==> src/rtl/musb_mux_rr_reg_pkg.sv <==
// Shared definitions for the registered round-robin / fixed-priority multiplexer.
// Arbitration mode encodings and the pointer-advance helper live here.
package musb_mux_rr_reg_pkg;

  localparam int MUSB_ARB_RR    = 32'd0;
  localparam int MUSB_ARB_FIXED = 32'd1;

  // Next round-robin pointer: one past the granted channel, wrapping for any channel count.
  function automatic int next_ptr(input int k, input int channels);
    return (k == channels - 32'd1) ? 32'd0 : k + 32'd1;
  endfunction

endpackage

==> src/rtl/musb_mux_rr_reg_if.sv <==
// Handshake bundle for the multiplexer: N producer channels in, one consumer channel out.
interface musb_mux_rr_reg_if #(
  parameter int DATA     = 32,
  parameter int CHANNELS = 4,
  parameter int SEL_W    = 2
);

  logic [CHANNELS*DATA-1:0] in_data;
  logic [CHANNELS-1:0]      in_valid;
  logic [CHANNELS-1:0]      in_ready;
  logic [DATA-1:0]          out_data;
  logic                     out_valid;
  logic                     out_ready;
  logic [SEL_W-1:0]         out_sel;

  modport master (
    output in_data, in_valid, out_ready,
    input  in_ready, out_data, out_valid, out_sel
  );

  modport slave (
    input  in_data, in_valid, out_ready,
    output in_ready, out_data, out_valid, out_sel
  );

endinterface

==> src/rtl/musb_mux_rr_reg_arb.sv <==
// Combinational arbiter: picks one requester starting the search at ptr (round-robin)
// or at channel 0 (fixed priority). Returns a one-hot grant and its binary index.
module musb_rr_arbiter
  import musb_mux_rr_reg_pkg::*;
#(
  parameter int CHANNELS = 4,
  parameter int SEL_W    = 2
) (
  input  logic [CHANNELS-1:0] req,
  input  logic [SEL_W-1:0]    ptr,
  input  logic                mode,
  output logic [CHANNELS-1:0] grant,
  output logic [SEL_W-1:0]    idx,
  output logic                any
);

  // Rank each channel by its distance from the search start; the lowest-ranked requester wins.
  always_comb begin
    int start_s;
    int rank_s;
    int best_s;
    logic win_s;
    grant   = '0;
    idx     = '0;
    any     = 1'b0;
    win_s   = 1'b0;
    rank_s  = 32'd0;
    start_s = mode ? 32'd0 : int'(ptr);
    best_s  = CHANNELS;
    for (int i = 0; i < CHANNELS; i++) begin
      rank_s = (i >= start_s) ? (i - start_s) : (i + CHANNELS - start_s);
      win_s  = req[i] && (rank_s < best_s);
      idx    = win_s ? SEL_W'(i) : idx;
      best_s = win_s ? rank_s : best_s;
    end
    any = (best_s < CHANNELS);
    for (int i = 0; i < CHANNELS; i++) begin
      grant[i] = any && (idx == SEL_W'(i));
    end
  end

endmodule

==> src/rtl/musb_mux_rr_reg.sv <==
// N-input registered multiplexer with valid/ready on every port and built-in arbitration.
// One output register stage; a new word loads whenever the register is empty or draining.
module musb_mux_rr_reg
  import musb_mux_rr_reg_pkg::*;
#(
  parameter int DATA     = 32,
  parameter int CHANNELS = 4,
  parameter int SEL_W    = 2,
  parameter int MODE     = MUSB_ARB_RR
) (
  input logic            clk,
  input logic            rst,
  musb_mux_rr_reg_if.slave bus
);

  if (CHANNELS < 2 || CHANNELS > 16) begin : g_bad_channels
    $error("musb_mux_rr_reg: CHANNELS must be in 2..16");
  end
  if (SEL_W != $clog2(CHANNELS)) begin : g_bad_sel_w
    $error("musb_mux_rr_reg: SEL_W must equal clog2(CHANNELS)");
  end
  if (MODE != MUSB_ARB_RR && MODE != MUSB_ARB_FIXED) begin : g_bad_mode
    $error("musb_mux_rr_reg: MODE must be 0 (round-robin) or 1 (fixed)");
  end

  logic [CHANNELS-1:0] grant_s;
  logic [SEL_W-1:0]    idx_s;
  logic                any_s;
  logic                load_s;
  logic [DATA-1:0]     sel_data_s;
  logic [DATA-1:0]     out_data_r;
  logic [SEL_W-1:0]    out_sel_r;
  logic                out_valid_r;
  logic [SEL_W-1:0]    ptr_r;

  musb_rr_arbiter #(
    .CHANNELS (CHANNELS),
    .SEL_W    (SEL_W)
  ) u_arb (
    .req   (bus.in_valid),
    .ptr   (ptr_r),
    .mode  (MODE == MUSB_ARB_FIXED),
    .grant (grant_s),
    .idx   (idx_s),
    .any   (any_s)
  );

  assign load_s       = ~out_valid_r | bus.out_ready;
  // Reset blocks acceptance so no producer believes a word was taken while state is cleared.
  assign bus.in_ready = grant_s & {CHANNELS{load_s & ~rst}};

  // AND-OR data select over the one-hot grant.
  always_comb begin
    sel_data_s = '0;
    for (int i = 0; i < CHANNELS; i++) begin
      sel_data_s = sel_data_s | (bus.in_data[i*DATA +: DATA] & {DATA{grant_s[i]}});
    end
  end

  // Output register and round-robin pointer; empty loads clear valid but keep data/sel.
  always_ff @(posedge clk or posedge rst) begin
    if (rst) begin
      out_valid_r <= 1'b0;
      out_data_r  <= '0;
      out_sel_r   <= '0;
      ptr_r       <= '0;
    end else if (load_s) begin
      if (any_s) begin
        out_valid_r <= 1'b1;
        out_data_r  <= sel_data_s;
        out_sel_r   <= idx_s;
        if (MODE == MUSB_ARB_RR) begin
          ptr_r <= SEL_W'(next_ptr(int'(idx_s), CHANNELS));
        end
      end else begin
        out_valid_r <= 1'b0;
      end
    end
  end

  assign bus.out_data  = out_data_r;
  assign bus.out_sel   = out_sel_r;
  assign bus.out_valid = out_valid_r;

endmodule

==> src/flat_wrapper.sv <==
// flat-port wrapper written by rule: the top's interface ports become plain ports
module musb_mux_rr_reg_flat import musb_mux_rr_reg_pkg::*;
#(
  parameter int DATA     = 32,
  parameter int CHANNELS = 4,
  parameter int SEL_W    = 2,
  parameter int MODE     = MUSB_ARB_RR
)
  (clk, rst, bus_in_data, bus_in_valid, bus_out_ready, bus_in_ready, bus_out_data, bus_out_valid, bus_out_sel);
  musb_mux_rr_reg_if #(.DATA(DATA), .CHANNELS(CHANNELS), .SEL_W(SEL_W)) bus_i ();
  input logic clk;
  input logic rst;
  input wire logic [$bits(bus_i.in_data)-1:0] bus_in_data;
  input wire logic [$bits(bus_i.in_valid)-1:0] bus_in_valid;
  input wire logic [$bits(bus_i.out_ready)-1:0] bus_out_ready;
  output wire logic [$bits(bus_i.in_ready)-1:0] bus_in_ready;
  output wire logic [$bits(bus_i.out_data)-1:0] bus_out_data;
  output wire logic [$bits(bus_i.out_valid)-1:0] bus_out_valid;
  output wire logic [$bits(bus_i.out_sel)-1:0] bus_out_sel;
  assign bus_i.in_data = bus_in_data;
  assign bus_i.in_valid = bus_in_valid;
  assign bus_i.out_ready = bus_out_ready;
  assign bus_in_ready = bus_i.in_ready;
  assign bus_out_data = bus_i.out_data;
  assign bus_out_valid = bus_i.out_valid;
  assign bus_out_sel = bus_i.out_sel;
  musb_mux_rr_reg #(.DATA(DATA), .CHANNELS(CHANNELS), .SEL_W(SEL_W), .MODE(MODE)) u_core (.clk(clk), .rst(rst), .bus(bus_i));
endmodule
==> config.mk <==
export PLATFORM = ihp-sg13g2
export DESIGN_NAME = musb_mux_rr_reg_flat
export DESIGN_NICKNAME = d
export VERILOG_FILES = /design/src/rtl/musb_mux_rr_reg_pkg.sv /design/src/rtl/musb_mux_rr_reg_if.sv /design/src/rtl/musb_mux_rr_reg_arb.sv /design/src/rtl/musb_mux_rr_reg.sv /design/src/flat_wrapper.sv
export SDC_FILE = /design/constraint.sdc
export NUM_CORES = 1
export LEC_CHECK = 0
export BUFFER_PORTS_ARGS = -buffer_cell sg13g2_buf_4
export CAP_MARGIN = 10
export CORE_UTILIZATION = 44
export CTS_BUF_LIST = sg13g2_buf_4 sg13g2_buf_8
export CTS_CLUSTER_DIAMETER = 50
export CTS_CLUSTER_SIZE = 6
export DETAILED_ROUTE_END_ITERATION = 6
export GPL_TIMING_DRIVEN = 0
export MAX_ROUTING_LAYER = Metal4
export PLACE_DENSITY = 0.88
export RECOVER_POWER = 50
export SETUP_SLACK_MARGIN = 0.3
export SKIP_LAST_GASP = 1
export SYNTH_ARGS = -nofsm -noshare
export SYNTH_HDL_FRONTEND = slang
export SYNTH_SLANG_ARGS = --single-unit
==> constraint.sdc <==
create_clock -name clk -period 1.1 [get_ports clk]
set_input_delay 0.055 -clock clk [delete_from_list [all_inputs] [get_ports clk]]
set_output_delay 0.055 -clock clk [all_outputs]
set_load 0.1 [all_outputs]
==> impl_results.md, run 1 <==
- Outcome: finished with violations
- Failing checks: negative setup slack
- Worst slew pin tran: 0.270 ns
- Clk network pwr share: 11.4%
- Via count: 4377
- DRT Wirelength: 22.4 mm
- Max-fanout violation count: 0
- Starting Density: 45.8%
- Reg area: 1820 sq um
- Port buffer count: 171
- RSZ-0062 raised after global routing: yes
- Crit Path Max Fanout: 8
- Final RePlAce weighted congestion: 0.725
- PwrDens: 667 nW/um^2
- GRT Total Usage: 18.8%
- Setup TNS: -10.64 ns
- Worst Setup EP: bus_in_ready[2]
- CTS tree: done
- Endpoints failing hold: 0
- Clock Pin Slew Worst Setup and Hold Paths: 0.04 ns
- Pwr Total: 6.24 mW
- Seq/Total Area, Yosys: 34.2%
- Most frequent cells in the layout: buf_4 (183), a21oi_1 (70), buf_1 (68)
- DRC: 0
- Hold_ws: 0.0333 ns
- DR WL/cell: 34.4 um
- Fill cell count: 452
- Root Buffer: buf_4
- Placed cells: 605
- RR Endpoint: u_core.bus.out_data[1]
- 1st-iter DRT viols: 485
- Commonest non-fill, non-tap cell in the layout: buf_4
- Die Wd: 145 um
- Clock Sinks: 37
- Fin crit period: 1.45 ns
- Hold-fix buffers, CTS: 0
- Initial antenna violation count: 0
- Syn. warnings: 1
- Worst Path Arrival: 1.39 ns
- I/O pins: 174
- Max-capacitance violation count: 0
- Via/cell ratio: 6.70
- H-tree depth: 3
- Leakage: 251 nW
- ANT nets after route: 0
- Simple-gate area share of the yosys netlist: 11.9%
- Die ar.: 21000 sq um
- Maximum VDD drop: 0.0112 V
- First-pass GRT wire length: 31.8 mm
- Part of the power in registers: 35.9%
- Peak Freq: 691 MHz
- Xor and xnor area share after synthesis: 0.547%
- Yosys cell types: 25
- Final setup vio count: 40
- Pre-antenna DRT Iters: 5
- Syn_nets: 520
- Crit path required time: 1.04 ns
- Post-layout util: 80.7%
- Relative slew slack: 89.2%
- Setup WS post-layout: -0.348 ns
- Period utilization: 132%
- Syn Inst Count: 385
- #FFs+latches synth: 37
- Core ar.: 11600 sq um
- Total gr overflow: 0
- WS Path Type: register to output port
- N_diodes: 0
- Reg2Reg Setup Slack: -0.34 ns
- Mapped Avg Cell Area: 13.8 sq um
- Layout cell share with drive strength beyond 1: 38.7%
- Combinational Power Share: 52.6%
- Net Sw Power: 2.38 mW
- Largest net degree at the start of global routing: 9
- Finished Layout Cells: 653
- Sw Share: 38.2%
- Internal power: 3.86 mW
- Startpoint types: register
- Die Y: 145 um
- Setup crit end kind: output port
- Worst min-delay path category: input port to register
- Total CTS buffers: 9
- Largest family of logic cells by synthesized area: compound AO/OA/AOI/OAI gates
- Reg2Reg Depth: 11
- # nets final: 783
- Site Rows: 28
- Critical Path Start: u_core.ptr_r[0]
- Dpl hpwl: 16.5 mm
- Final slew viol count: 0
- Final Skew: 0.0122 ns
- Post-synthesis mux area share: 0.342%
- Area Overhead vs Synth: 76.2%
- Multi-input logic area: 2640 sq um
- CTS Buffer Depth: 2
- Worst skew pair latency: 0.24 ns
- Post-synthesis compound-gate area fraction: 36.7%
- Area of the mapped netlist: 5310 sq um
- TAP cells: 0
- Vias in the first global route: 4194
- Worst r2r src: u_core.ptr_r[0]
[per-stage QoR]
step                setup WS (ns)  instance area, sq um
finish                     -0.348                  9350
global route               -0.414                  9350
CTS                        -0.312                  9070
detailed placement         -0.504                  8280
global placement          0.00540                  7930
floorplan                  0.0761                  5450
[power groups by stage]
stage               sequential [mW]  clock (mW)  combinational [mW]
finish                         2.24       0.713                3.28
global route                   2.26       0.773                3.40
CTS                            2.23       0.679                3.03
detailed placement             2.25           0                2.71
global placement               2.24           0                2.57
floorplan                      3.12           0               0.897
[registers in the layout (all words and copies together) (netlist names)]
signal	count
u_core.bus.out_data	32
u_core.bus.out_valid	1
u_core.bus.out_sel	2
u_core.ptr_r	2
[synth_stat cells]
cell type | instances | area share [%]
a21o_1 | 5 | 1.2
a21oi_1 | 70 | 12
a221oi_1 | 37 | 10
a22oi_1 | 64 | 13
and2_1 | 2 | 0.34
and3_1 | 2 | 0.48
buf_1 | 17 | 2.3
buf_16 | 1 | 0.86
buf_2 | 15 | 2.6
buf_4 | 3 | 0.82
buf_8 | 13 | 5.8
dfrbpq_1 | 37 | 34
inv_1 | 38 | 3.9
mux2_1 | 1 | 0.34
nand2_1 | 64 | 8.8
nand2_2 | 1 | 0.21
nand2b_1 | 5 | 0.86
nor2_1 | 1 | 0.14
nor2b_1 | 1 | 0.17
nor2b_2 | 1 | 0.24
nor4_2 | 1 | 0.41
o21ai_1 | 2 | 0.34
or2_1 | 2 | 0.34
xnor2_1 | 1 | 0.27
xor2_1 | 1 | 0.27
[how the worst min path moves through the flow]
| stage | endpoint | cells after the start | from | slack [ns] |
|---|---|---|---|---|
| after floorplan | u_core.bus.out_valid | 2 | bus_in_valid[3] | 0.17 |
| after CTS | u_core.bus.out_valid | 3 | bus_out_ready | 0.04 |
| after detailed placement | u_core.bus.out_valid | 3 | bus_in_valid[3] | 0.27 |
| after global routing | u_core.bus.out_valid | 3 | bus_out_ready | 0.02 |
| after global placement | u_core.bus.out_valid | 3 | bus_in_valid[2] | 0.26 |
| final | u_core.bus.out_valid | 3 | bus_out_ready | 0.03 |
[routing by layer]
metal   global-route usage (%)  routed length [um]
Metal2                    35.2               10700
Metal3                    19.8                9250
Metal5                       -                   0
Metal4                    1.20                2460
[final cells by class]
type / count / share of cell area, %
buffer: 49 / 8.95
clock buffer: 9 / 1.40
clock inverter: 7 / 0.408
inverter: 38 / 2.21
multi-input combinational: 261 / 28.3
sequential: 37 / 19.4
timing repair buffer: 252 / 39.3
[cell families after synthesis]
kind of cell | Yosys count
compound gates | 178
flops | 37
xor+xnor | 2
buf+inv | 87
simple gates | 80
mux | 1
[worst max-delay path, stage by stage, from the launching register on]
cell and delay, ns:
dfrbpq_2 0.21, buf_16 0.08, buf_16 0.07, xnor2_1 0.11, a221oi_1 0.18, buf_4 0.15, buf_8 0.08, buf_16 0.06
and2_2 0.12, buf_16 0.10
[timing repair]
item	CTS	global route
cloned	0	0
resized for setup	54	16
pin swaps	15	23
endpoints found under the setup margin	40	40
hold endpoints to repair	0	0
setup buffers	19	13
Note: power is estimated with default switching activity, not from simulation.
==> inputs of run 2 (changes only) <==
--- a/config.mk
+++ b/config.mk
@@ -7,14 +7,13 @@
 export LEC_CHECK = 0
 export BUFFER_PORTS_ARGS = -buffer_cell sg13g2_buf_4
 export CAP_MARGIN = 10
-export CORE_UTILIZATION = 44
-export CTS_BUF_LIST = sg13g2_buf_4 sg13g2_buf_8
+export CORE_UTILIZATION = 43
 export CTS_CLUSTER_DIAMETER = 50
 export CTS_CLUSTER_SIZE = 6
 export DETAILED_ROUTE_END_ITERATION = 6
 export GPL_TIMING_DRIVEN = 0
 export MAX_ROUTING_LAYER = Metal4
-export PLACE_DENSITY = 0.88
+export PLACE_DENSITY = 0.86
 export RECOVER_POWER = 50
 export SETUP_SLACK_MARGIN = 0.3
 export SKIP_LAST_GASP = 1
==> run 2 against run 1 <==
The flow still finishes with violations (negative setup slack). Wire length is 2.5% lower. Register-to-register slack got worse by 0.04 ns. Setup slack got worse by 0.032 ns. Core utilization decreased by 3.1 points. Clock power is 2% higher. Sequential share of layout area down 0.10 points. Die area is 1.8% higher. Largest power group unchanged. Highest routed layer unchanged.
==> impl_results.md, run 2 (synthesis gave the netlist of run 1 again) <==
- Outcome: finished with violations (unchanged)
- Failing checks: negative setup slack (unchanged)
- Die Wd: 146 um (was 145 um)
- Final slew viol count: 0 (unchanged)
- RSZ-0062 raised after global routing: yes (unchanged)
- Setup WS post-layout: -0.380 ns (was -0.348 ns)
- Vias in the first global route: 4165 (was 4194)
- Max-fanout violation count: 0 (unchanged)
- Setup TNS: -12.69 ns (was -10.64 ns)
- Largest net degree at the start of global routing: 9 (unchanged)
- Endpoints failing hold: 0 (unchanged)
- Via/cell ratio: 6.67 (was 6.70)
- Wire length on Metal4: 2.33 mm (was 2.46 mm)
- Leakage: 279 nW (was 251 nW)
- First-pass GRT wire length: 31.0 mm (was 31.8 mm)
- GRT Total Usage: 18.3% (was 18.8%)
- WS Path Type: register to register (was register to output port)
- Clock Pin Slew Worst Setup and Hold Paths: 0.05 ns (was 0.04 ns)
- 1st-iter DRT viols: 488 (was 485)
- Layout cell share with drive strength beyond 1: 37.5% (was 38.7%)
- Die Y: 146 um (was 145 um)
- Finished layout cell area: 9400 sq um (was 9350 sq um)
- Maximum VDD drop: 0.00954 V (was 0.0112 V)
- Final RePlAce weighted congestion: 0.750 (was 0.725)
- Period utilization: 135% (was 132%)
- DRC: 0 (unchanged)
- PwrDens: 662 nW/um^2 (was 667 nW/um^2)
- Area Overhead vs Synth: 77.1% (was 76.2%)
- CTS Buffer Depth: 2 (unchanged)
- Worst Path Arrival: 1.58 ns (was 1.39 ns)
- Die ar.: 21300 sq um (was 21000 sq um)
- Fin crit period: 1.48 ns (was 1.45 ns)
- TAP cells: 0 (unchanged)
- ANT nets after route: 0 (unchanged)
- Core ar.: 12100 sq um (was 11600 sq um)
- Total gr overflow: 0 (unchanged)
- H-tree depth: 3 (unchanged)
- Part of the power in registers: 35.7% (was 35.9%)
- CTS tree: done (unchanged)
- Crit path required time: 1.20 ns (was 1.04 ns)
- Post-layout util: 77.6% (was 80.7%)
- Most frequent cells in the layout: buf_4 (162), buf_1 (88), a21oi_1 (65) (was buf_4 (183), a21oi_1 (70), buf_1 (68))
- Reg2Reg Setup Slack: -0.38 ns (was -0.34 ns)
- Net Sw Power: 2.36 mW (was 2.38 mW)
- Crit Path Max Fanout: 8 (unchanged)
- Internal power: 3.87 mW (was 3.86 mW)
- Final Skew: 0.00680 ns (was 0.0122 ns)
- Dpl hpwl: 16.1 mm (was 16.5 mm)
- Metal3 Wirelength: 9.06 mm (was 9.25 mm)
- Max FFs per register: 32 (unchanged)
- Port buffer count: 171 (unchanged)
- Max-capacitance violation count: 0 (unchanged)
- Pre-antenna DRT Iters: 5 (unchanged)
- Relative slew slack: 82.2% (was 89.2%)
- Metal2 wire length: 10.5 mm (was 10.7 mm)
- Final setup vio count: 40 (unchanged)
- Total CTS buffers: 9 (unchanged)
- Clk network pwr share: 11.7% (was 11.4%)
- Clock Sinks: 37 (unchanged)
- Via count: 4394 (was 4377)
- I/O pins: 174 (unchanged)
- Site Rows: 29 (was 28)
- # nets final: 789 (was 783)
- Worst min-delay path category: input port to register (unchanged)
- Worst slew pin tran: 0.446 ns (was 0.270 ns)
- Initial antenna violation count: 0 (unchanged)
- Most Used Layer, Global Route: Metal2 (unchanged)
- Placed cell area: 8280 sq um (unchanged)
- Startpoint types: register (unchanged)
- Post-place setup slack: -0.472 ns (was -0.504 ns)
- Combinational Power Share: 52.6% (about the same)
- Root Buffer: buf_4 (unchanged)
- Finished Layout Cells: 659 (was 653)
- N_diodes: 0 (unchanged)
- Setup crit end kind: register (was output port)
- Starting Density: 43.8% (was 45.8%)
- DRT Wirelength: 21.9 mm (was 22.4 mm)
- Fill cell count: 507 (was 452)
- Peak Freq: 676 MHz (was 691 MHz)
- Pwr Total: 6.22 mW (was 6.24 mW)
- Metal4 global-route usage: 1.02% (was 1.20%)
- Worst skew pair latency: 0.23 ns (was 0.24 ns)
- Hold_ws: 0.0265 ns (was 0.0333 ns)
- Placed cells: 605 (unchanged)
- GR Layer Usage Metal2: 35.0% (was 35.2%)
- DR WL/cell: 33.2 um (was 34.4 um)
- Metal3 usage: 18.7% (was 19.8%)
- Sw Share: 37.9% (was 38.2%)
- Commonest non-fill, non-tap cell in the layout: buf_4 (unchanged)
-- run 2: critical path, cell delays in order, from the launching register on --
cell,delay [ns]
dfrbpq_2,0.21
buf_16,0.08
buf_16,0.07
buf_2,0.09
buf_16,0.08
buf_16,0.07
nand2b_1,0.06
buf_8,0.09
buf_2,0.09
buf_2,0.13
a21oi_1,0.09
a221oi_1,0.19
a22oi_1,0.11
-- run 2: per-layer routing --
metal   up-vias  part of all wire, %
Metal5        -                    0
Metal4        0                   11
Metal3      357                   41
Metal2     2056                   48
Metal1     1981                    -
-- run 2: power groups by stage --
stage	clock, mW	combinational (mW)	sequential [mW]
6_report	0.729	3.27	2.22
5_1_grt	0.782	3.40	2.24
4_1_cts	0.708	3.10	2.23
3_5_place_dp	0	2.71	2.25
3_3_place_gp	0	2.58	2.24
2_1_floorplan	0	0.897	3.12
-- run 2: final timing paths --
kind | startpoint | endpoint | depth (start not counted)
max in group asynchronous | rst | u_core.bus.out_data[10] | 5
min in group asynchronous | rst | u_core.bus.out_data[19] | 3
hold / removal | bus_in_data[65] | u_core.bus.out_data[1] | 3
setup / recovery | u_core.ptr_r[0] | u_core.bus.out_data[13] | 12
hold reg to reg | u_core.bus.out_data[11] | u_core.bus.out_data[11] | 2
setup reg to reg | u_core.ptr_r[0] | u_core.bus.out_data[13] | 12
-- run 2: what timing repair did --
action	CTS	global route
endpoints found under the setup margin	48	40
hold buffers	0	0
gates cloned	0	0
setup buffers	25	13
hold endpoints to repair	0	0
pin swaps	10	19
gates resized for setup	66	31
-- run 2: cell type report --
type,count,area [sq um],area share [%]
plain buffers,49,838,8.92
repair buffers,258,3690,39.3
inverters,38,207,2.20
multi-input cells,261,2670,28.4
clock inverters,3,16.3,0.174
clock buffers,13,160,1.70
flip-flops and latches,37,1820,19.3
